===== src/rtl/outport_arbiter.sv =====
// outport_arbiter: per-output-port scheduler for the chiplet switch.
// Shares one crossbar output among NUM_BUFFERS input buffers with round-robin arbitration and
// wormhole locking: once a head flit wins, only that buffer may use the port until its tail.
// A flit is only forwarded when its downstream VC has a credit.
//
// Ports:
//   clk, rst        clock and synchronous active-high reset
//   req             per-buffer head flit valid and routed here
//   req_vc          per-buffer downstream VC of the head flit (VC_W bits each)
//   req_tail        per-buffer head flit is a packet tail
//   credit_return   one credit returned per asserted VC bit
//   grant           one-hot pop strobe to the buffers
//   sel, enable     crossbar select index and output enable
//   locked          a packet currently owns the port
//   owner_vc        VC held by the current owner (0 when unlocked)
//   credit_count    current credits per VC (CNT_W bits each, VC0 in the low bits)
//   credit_err      sticky: credit returned to a full counter
module outport_arbiter #(
   parameter int NUM_BUFFERS = 5,
   parameter int NUM_VCS     = 2,
   parameter int CREDIT_MAX  = 8,
   parameter int SEL_W       = $clog2(NUM_BUFFERS),
   parameter int VC_W        = (NUM_VCS > 1) ? $clog2(NUM_VCS) : 1,
   parameter int CNT_W       = $clog2(CREDIT_MAX + 1)
) (
   input  logic                     clk,
   input  logic                     rst,
   input  logic [NUM_BUFFERS-1:0]   req,
   input  logic [NUM_BUFFERS*VC_W-1:0] req_vc,
   input  logic [NUM_BUFFERS-1:0]   req_tail,
   input  logic [NUM_VCS-1:0]       credit_return,
   output logic [NUM_BUFFERS-1:0]   grant,
   output logic [SEL_W-1:0]         sel,
   output logic                     enable,
   output logic                     locked,
   output logic [VC_W-1:0]          owner_vc,
   output logic [NUM_VCS*CNT_W-1:0] credit_count,
   output logic                     credit_err
);

   typedef enum logic [0:0] {StIdle, StLocked} state_e;

   state_e            state_q, state_d;
   logic [SEL_W-1:0]  rr_ptr_q, rr_ptr_d;
   logic [SEL_W-1:0]  owner_q, owner_d;
   logic [VC_W-1:0]   owner_vc_q, owner_vc_d;
   logic [CNT_W-1:0]  credit_q [NUM_VCS];
   logic [CNT_W-1:0]  credit_d [NUM_VCS];
   logic              credit_err_q, credit_err_d;

   logic [(1<<VC_W)-1:0] vc_ok;      // VC has at least one credit; out-of-range ids never ok
   logic [NUM_BUFFERS-1:0] eligible;
   logic              found;
   logic [SEL_W-1:0]  win;
   logic [VC_W-1:0]   gnt_vc;

   function automatic logic [SEL_W-1:0] next_idx(input logic [SEL_W-1:0] p);
      return (int'(p) == NUM_BUFFERS - 1) ? '0 : p + 1'b1;
   endfunction

   always_comb begin
      vc_ok = '0;
      for (int v = 0; v < NUM_VCS; v++) vc_ok[v] = |credit_q[v];
      for (int i = 0; i < NUM_BUFFERS; i++) eligible[i] = req[i] && vc_ok[req_vc[i*VC_W +: VC_W]];
   end

   // First eligible requester at or after rr_ptr, wrapping at NUM_BUFFERS
   always_comb begin
      int idx;
      idx   = 0;
      found = 1'b0;
      win   = '0;
      for (int k = 0; k < NUM_BUFFERS; k++) begin
         idx = int'(rr_ptr_q) + k;
         if (idx >= NUM_BUFFERS) idx = idx - NUM_BUFFERS;
         if (!found && eligible[idx]) begin
            found = 1'b1;
            win   = SEL_W'(idx);
         end
      end
   end

   always_comb begin
      state_d    = state_q;
      rr_ptr_d   = rr_ptr_q;
      owner_d    = owner_q;
      owner_vc_d = owner_vc_q;
      grant      = '0;
      sel        = '0;
      enable     = 1'b0;
      gnt_vc     = '0;
      case (state_q)
         StIdle: begin
            if (found) begin
               grant[win] = 1'b1;
               sel        = win;
               enable     = 1'b1;
               gnt_vc     = req_vc[win*VC_W +: VC_W];
               if (req_tail[win]) begin
                  rr_ptr_d = next_idx(win);
               end else begin
                  state_d    = StLocked;
                  owner_d    = win;
                  owner_vc_d = gnt_vc;
               end
            end
         end
         StLocked: begin
            // Body flits travel on the VC latched from the head; req_vc is ignored here
            if (req[owner_q] && vc_ok[owner_vc_q]) begin
               grant[owner_q] = 1'b1;
               sel            = owner_q;
               enable         = 1'b1;
               gnt_vc         = owner_vc_q;
               if (req_tail[owner_q]) begin
                  state_d  = StIdle;
                  rr_ptr_d = next_idx(owner_q);
               end
            end
         end
         default: state_d = StIdle;
      endcase
      if (rst) begin
         grant  = '0;
         sel    = '0;
         enable = 1'b0;
      end
   end

   always_comb begin
      logic dec, inc;
      dec          = 1'b0;
      inc          = 1'b0;
      credit_err_d = credit_err_q;
      for (int v = 0; v < NUM_VCS; v++) begin
         dec         = enable && (int'(gnt_vc) == v);
         inc         = credit_return[v];
         credit_d[v] = credit_q[v];
         if (dec && !inc) begin
            credit_d[v] = credit_q[v] - 1'b1;
         end else if (inc && !dec) begin
            if (credit_q[v] == CNT_W'(CREDIT_MAX)) credit_err_d = 1'b1;
            else credit_d[v] = credit_q[v] + 1'b1;
         end
      end
   end

   always_ff @(posedge clk) begin
      if (rst) begin
         state_q      <= StIdle;
         rr_ptr_q     <= '0;
         owner_q      <= '0;
         owner_vc_q   <= '0;
         credit_err_q <= 1'b0;
         for (int v = 0; v < NUM_VCS; v++) credit_q[v] <= CNT_W'(CREDIT_MAX);
      end else begin
         state_q      <= state_d;
         rr_ptr_q     <= rr_ptr_d;
         owner_q      <= owner_d;
         owner_vc_q   <= owner_vc_d;
         credit_err_q <= credit_err_d;
         for (int v = 0; v < NUM_VCS; v++) credit_q[v] <= credit_d[v];
      end
   end

   always_comb begin
      credit_count = '0;
      for (int v = 0; v < NUM_VCS; v++) credit_count[v*CNT_W +: CNT_W] = credit_q[v];
   end

   assign locked     = (state_q == StLocked) && !rst;
   assign owner_vc   = locked ? owner_vc_q : '0;
   assign credit_err = credit_err_q;

endmodule

===== config.mk =====
export PLATFORM = ihp-sg13g2
export DESIGN_NAME = outport_arbiter
export DESIGN_NICKNAME = d
export VERILOG_FILES = /design/src/rtl/outport_arbiter.sv
export SDC_FILE = /design/constraint.sdc
export NUM_CORES = 1
export LEC_CHECK = 0
export ABC_AREA = 1
export BUFFER_PORTS_ARGS = -buffer_cell sg13g2_buf_4
export CAP_MARGIN = 0
export CORE_UTILIZATION = 49
export DETAILED_ROUTE_END_ITERATION = 10
export MAX_ROUTING_LAYER = Metal4
export PLACE_DENSITY_LB_ADDON = 0.25
export SYNTH_ARGS = -nofsm -noshare
export SYNTH_HDL_FRONTEND = slang
export SYNTH_SLANG_ARGS = --single-unit

===== constraint.sdc =====
create_clock -name clk -period 4.8 [get_ports clk]
set_input_delay 1.44 -clock clk [delete_from_list [all_inputs] [get_ports clk]]
set_output_delay 1.44 -clock clk [all_outputs]
set_load 0.05 [all_outputs]

==> impl_results.md, run 1 <==
* Ports at 39
* Crit end category: primary output
* Area fraction of the dominant cell type after synthesis at 0.229
* Post-synth top area cell: dfrbpq_1
* RePlAce Congestion at 0.601
* VDD IR max at 0.00363 V
* Die area at 14,700 sq um
* Overflow after GRT at 0
* Power Internal at 0.627 mW
* Max_slew headroom at 0.886
* Sequential share of the synthesized area at 0.229
* Static Leakage at ~190 nW
* Final period utilization at 0.960
* Initial Utilization at 0.509
* Final hold slack at 0.328 ns
* First-pass GRT wire length at 13,200 um
* Final Max Slew Viols at 0
* Final setup fails at 0
* Antenna cells at 0
* Tap cells at 0
* Initial DRC Count at 130
* Synth Register Bits at 17
* Worst setup path class: input port to primary output
* YS warnings at 1
* Clock slew at reported path FFs at 0.04 ns
* CTS Buf Count at 5
* Pre-CTS setup slack at 0.165 ns
* Least-Margin Pin Slew at ~0.29 ns
* Largest net degree at the start of global routing at 9
* Final Critical Period at 4.61 ns
* Worst Skew at 0.00586 ns
* Longest Clk Path Bufs at 2
* Post-layout nets at around 450
* Vias in the first global route at between 2,000 and 2,500
* Worst reg2reg path depth at 24
* Clock network power share at 0.058
* CTS tree: built
* Switching power at 0.725 mW
* Cells after Synth at 361
* Hold Crit Depth at 2
* Combinational share of power at 0.710
* Core Box Area at 7150 sq um
* CTS Sinks at 17
* Sequential share of power at 0.232
* Synth Area per Inst at 10.1 sq um
* Final ANT Viol Nets at 0
* Num rows at 22
* Post-DP Area at 4300 sq um
* Total GRT Usage at 0.110
* Sw Share at 0.536
* Worst Path Max Fanout at 5
* Clock latency on the worst-skew pair at 0.19 ns
* RSZ-0062 raised after global routing: false
* Pre-Repair DR Iteration Count at 4
* Synthesized area at ~3600 sq um
* DR vias at 2,503
* Via density at about 5.8
* Chip height at 121 um
* Ranking of synthesized cells by area: dfrbpq_1 23%, nand2_1 14%, a21oi_1 10%
* Post-DP HPWL at approximately 6900 um
* Max-fanout violation count at 0
* Hold Fails Final Rpt at 0
* P&R area growth vs syn at 22.3%
* Root Buffer: buf_4
* WP data required at around 3.4 ns
* Yosys cell types at 29
* Pwr Density at between 300 and 400 nW/um^2
* Most frequent cells in the layout: 69 x nand2_1, 58 x inv_1, 46 x nor2_1, 44 x buf_4, 39 x a21oi_1
* DRC violations left at 0
* Die Wd at 121 um
* Input/output buffers at 38
* Status: complete, no violations
* Worst Path Arrival at 3.17 ns
* Wire per inst at about 19 um
* Achievable Freq at 217 MHz
* Post-route cell area at 4450 sq um
* Initial antenna violation count at 0
* Max-cap violations at 0
* Most common cell after layout, fill and taps aside: nand2_1
* Overall routed net length at 8260 um
* Worst hold path type: flip-flop to flip-flop
* Final worst slack at 0.190 ns
* Share of layout cells above drive strength 1 at 0.145
* CTS H-tree lvls at 2
* Synth Flop Type: dfrbpq_1
* Sum of negative setup slack at 0 ns
* Crit start category: input port
==> path summary, 6_finish.rpt <==
check        slack [ns]                      from                           to
min reg2reg        0.33     credit_err$_SDFF_PP0_        credit_err$_SDFF_PP0_
max                0.19                 req_vc[3]                     grant[4]
max reg2reg        1.85  rr_ptr_q[2]$_SDFFE_PP0P_  credit_q[0][6]$_SDFFE_PP0P_
min                0.33     credit_err$_SDFF_PP0_        credit_err$_SDFF_PP0_
==> cells in the mapped netlist, types with 5 or more instances <==
master and number:
inv_1 55, o21ai_1 25, nand2b_1 7, nand4_1 13, nand3_1 38, nor2b_1 5, a21oi_1 40, nand2_1 69
nor2_1 47, nor3_1 10, nor2_2 6, dfrbpq_1 17
==> logic make-up after synthesis <==
kind of cell	share of synthesized area
simple gates	0.473
compound gates	0.185
buf+inv	0.103
flops	0.229
xor+xnor	0.00798
other cells	0.00199
==> layout make-up <==
class	instances	area, sq um
Inverter	57	314
Multi-Input combinational cell	280	2450
Timing Repair Buffer	50	646
Fill cell	420	2690
Clock buffer	5	72.6
Tie cell	17	123
Clock inverter	3	16.3
Sequential cell	17	833
==> metrics by stage <==
| stage | utilization | total power [mW] | instances |
|---|---|---|---|
| 2_1_floorplan | - | 0.999 | 377 |
| 3_3_place_gp | 0.601 | 1.24 | 415 |
| 3_5_place_dp | 0.601 | 1.24 | 415 |
| 4_1_cts | 0.614 | 1.32 | 423 |
| 5_1_grt | 0.623 | 1.47 | 429 |
| 6_report | 0.623 | 1.35 | 429 |
==> state kept, by name (all words and copies together), names as in the netlist <==
| signal | cells |
|---|---|
| credit_q | 8 |
| credit_err | 1 |
| owner_vc_q | 1 |
| rr_ptr_q | 3 |
| owner_q | 3 |
| state_q | 1 |
==> timing repair <==
item	CTS	global route
hold endpoints to repair	0	0
endpoints found under the setup margin	0	7
hold buffers	0	0
setup buffers	0	6
resized for setup	0	3
==> critical path, cell delays in order <==
cell and delay [ns]:
buf_4 0.06, inv_1 0.05, nand4_1 0.11, nand3_1 0.13
nor2_1 0.06, nor2b_1 0.07, nand2_1 0.05, nand2_1 0.05
nand2b_1 0.12, a21oi_2 0.13, nand3_1 0.16, buf_4 0.12
nor3_1 0.11, nor2_2 0.09, inv_1 0.10, nor2_1 0.06
nor3_2 0.09, buf_4 0.15
==> power groups by stage <==
stage | clock network (mW) | logic [mW] | registers [mW]
3_5_place_dp | 0 | 0.929 | 0.314
3_3_place_gp | 0 | 0.921 | 0.315
4_1_cts | 0.0797 | 0.933 | 0.312
5_1_grt | 0.0858 | 1.06 | 0.319
2_1_floorplan | 0 | 0.655 | 0.344
6_report | 0.0784 | 0.960 | 0.313
==> metal layers <==
layer | global-route usage | wire length (um) | up-vias
Metal4 | 0.000646 | 449 | 0
Metal2 | 0.209 | 4370 | 1081
Metal3 | 0.117 | 3440 | 101
Metal1 | - | - | 1321
Metal5 | - | 0 | -
No activity file was read; power rests on OpenSTA's default activity.
==> run 2: changes to the inputs <==
--- a/config.mk
+++ b/config.mk
@@ -5,10 +5,9 @@
 export SDC_FILE = /design/constraint.sdc
 export NUM_CORES = 1
 export LEC_CHECK = 0
-export ABC_AREA = 1
 export BUFFER_PORTS_ARGS = -buffer_cell sg13g2_buf_4
 export CAP_MARGIN = 0
-export CORE_UTILIZATION = 49
+export CORE_UTILIZATION = 39
 export DETAILED_ROUTE_END_ITERATION = 10
 export MAX_ROUTING_LAYER = Metal4
 export PLACE_DENSITY_LB_ADDON = 0.25
==> impl_results.md, run 2 <==
* Status: complete, no violations
* Final Critical Period at 4.63 ns
* Core Box Area at between 10,000 and 15,000 sq um
* Crit end category: primary output
* Top-count cell post-synth: nor2_1
* Crit start category: input port
* RePlAce Congestion at 0.633
* Least-Margin Pin Slew at between 0.3 and 0.4 ns
* Largest regs: credit_q x8, owner_q x3, rr_ptr_q x3
* Die area at 19,000 sq um
* Die Wd at approximately 140 um
* Antenna cells at 0
* Tap cells at 0
* Via density at 6.27
* Sequential share of the synthesized area at 0.202
* DRC violations left at 0
* Synth Register Bits at 17
* Wire per inst at 22.6 um
* Worst hold path type: flip-flop to flip-flop
* Hold Fails Final Rpt at 0
* Fill cells at 630
* Total Power at 1.28 mW
* Synthesized area at 4130 sq um
* Post-synth top area cell: dfrbpq_1
* Final ANT Viol Nets at 0
* CTS Sinks at 17
* Most common cell after layout, fill and taps aside: buf_4
* Overflow after GRT at 0
* Synth Area per Inst at about 12 sq um
* Worst Path Arrival at 3.19 ns
* Initial Utilization at 0.411
* Area fraction of the dominant cell type after synthesis at 0.202
* Synth Flop Type: dfrbpq_1
* CTS Buf Count at 5
* Total GRT Usage at 0.0934
* Max_slew headroom at 0.841
* Largest Register: credit_q
* Post-layout util at 0.492
* Longest Clk Path Bufs at 2
* Final Max Slew Viols at 0
* Input/output buffers at 38
* P&R area growth vs syn at 19.6%
* Ports at 39
* Max-fanout violation count at 0
* Chip height at 138 um
* Worst setup path class: input port to primary output
* Final period utilization at 0.964
* CTS Hold Bufs at 0
* CTS H-tree lvls at 2
* Clock latency on the worst-skew pair at about 0.19 ns
* WP data required at 3.36 ns
* Ranking of synthesized cells by area: dfrbpq_1 20%, mux2_1 9.2%, nor2_1 7.0%
* Pre-Repair DR Iteration Count at 4
* Worst Skew at ~0.0068 ns
* YS warnings at 1
* Overall routed net length at roughly 9400 um
* Cells after Synth at 340
* Achievable Freq at roughly 220 MHz
* Largest net degree at the start of global routing at 9
* Post-DP HPWL at 7440 um
* Num rows at 26
* Post-layout nets at 433
* Initial antenna violation count at 0
* Root Buffer: buf_4
* Most frequent cells in the layout: 43 x buf_4, 40 x nor2_1, 32 x buf_1, 27 x nand2_1
* Vias in the first global route at 2,599
* Worst Path Max Fanout at 8
* Yosys cell types at 34
* Max-cap violations at 0
* Pwr Density at 260 nW/um^2
* Initial DRC Count at between 200 and 250
* Static Leakage at roughly 340 nW
* Commonest cells in the netlist: 40 x nor2_1, 27 x nand2_1, 22 x a21oi_1, 22 x and2_1, 21 x mux2_1
* Share of layout cells above drive strength 1 at 0.130
* VDD IR max at 0.00184 V
* Max reg flops at 8
* Final setup fails at 0
* Clock slew at reported path FFs at 0.04 ns
* First-pass GRT wire length at 15,400 um
* CTS tree: built
* DR vias at 2,600
[run 2: cell count changes after synthesis, moves of 11 or more]
cell     change
nand3_1     -23
and2_1      +19
inv_1       -42
mux2_1      +21
nor2b_1     +11
nand2_1     -42
a21oi_1     -18
o21ai_1     -11
a22oi_1     +11
[run 2: cell type report]
type / count / area, sq um / share of cell area
multi-input cells: 286 / 3010 / 0.608
flip-flops and latches: 17 / 833 / 0.168
repair buffers: 74 / 820 / 0.166
tie cells: 17 / 123 / 0.0250
clock buffers: 5 / 72.6 / 0.0147
inverters: 13 / 70.8 / 0.0143
clock inverters: 3 / 16.3 / 0.00330
[run 2: where the power goes]
group	switching (mW)	internal, mW
clock network	0.0370	0.0402
registers	0.0350	0.260
logic	0.505	0.406
total	0.577	0.706
[run 2: cell families (layout without fill, tap and decap cells)]
kind of cell,after synthesis,count (layout),share of synthesized area
compound gates,69,69,0.178
xor+xnor,2,2,0.00702
buf+inv,36,95,0.0689
flops,17,17,0.202
mux,24,24,0.120
other cells,1,17,0.00176
simple gates,191,191,0.423
[run 2: metal layers]
| metal | vias up | global-route usage | wire length [um] |
|---|---|---|---|
| Metal2 | 1160 | 0.172 | 4970 |
| Metal5 | - | - | 0 |
| Metal3 | 86 | 0.103 | 3970 |
| Metal4 | 0 | 0.00218 | 432 |
| Metal1 | 1354 | - | - |
[run 2: what timing repair did]
action,in CTS,in global routing
setup buffers,0,10
setup endpoints to repair,0,8
gates resized for setup,0,1
endpoints found under the hold margin,0,0
[run 2: final timing paths]
kind,startpoint,end,slack (ns),depth (start not counted)
worst max-delay path,req[1],grant[3],0.17,14
worst min-delay path,credit_err$_SDFF_PP0_,credit_err$_SDFF_PP0_,0.31,2
worst max register to register,rr_ptr_q[1]$_SDFFE_PP0P_,credit_q[0][7]$_SDFFE_PP1P_,1.76,15
worst min register to register,credit_err$_SDFF_PP0_,credit_err$_SDFF_PP0_,0.31,2
[run 2: critical path, cell delays in order]
cell and delay [ns]:
buf_4 0.06, nor2b_1 0.07, a22oi_1 0.20, buf_1 0.12, o21ai_1 0.05, and3_1 0.17
nor2_1 0.17, and3_2 0.24, a221oi_1 0.09, buf_2 0.15, nor3_1 0.14, a21oi_1 0.06
nor2_1 0.07, buf_4 0.14
[run 2: through the flow]
stage / instance area, sq um / worst slack, ns / std cells / setup TNS (ns) / hold slack (ns)
finish: 4940 / 0.171 / 415 / 0 / 0.313
detailed placement: 4780 / 0.0662 / 397 / 0 / 0.307
global placement: 4780 / 0.112 / 397 / 0 / 0.305
floorplan: 4250 / 0.0588 / 356 / 0 / 0.404
CTS: 4870 / 0.0645 / 405 / 0 / 0.318
global route: 4940 / -0.0139 / 415 / -0.0139 / 0.347
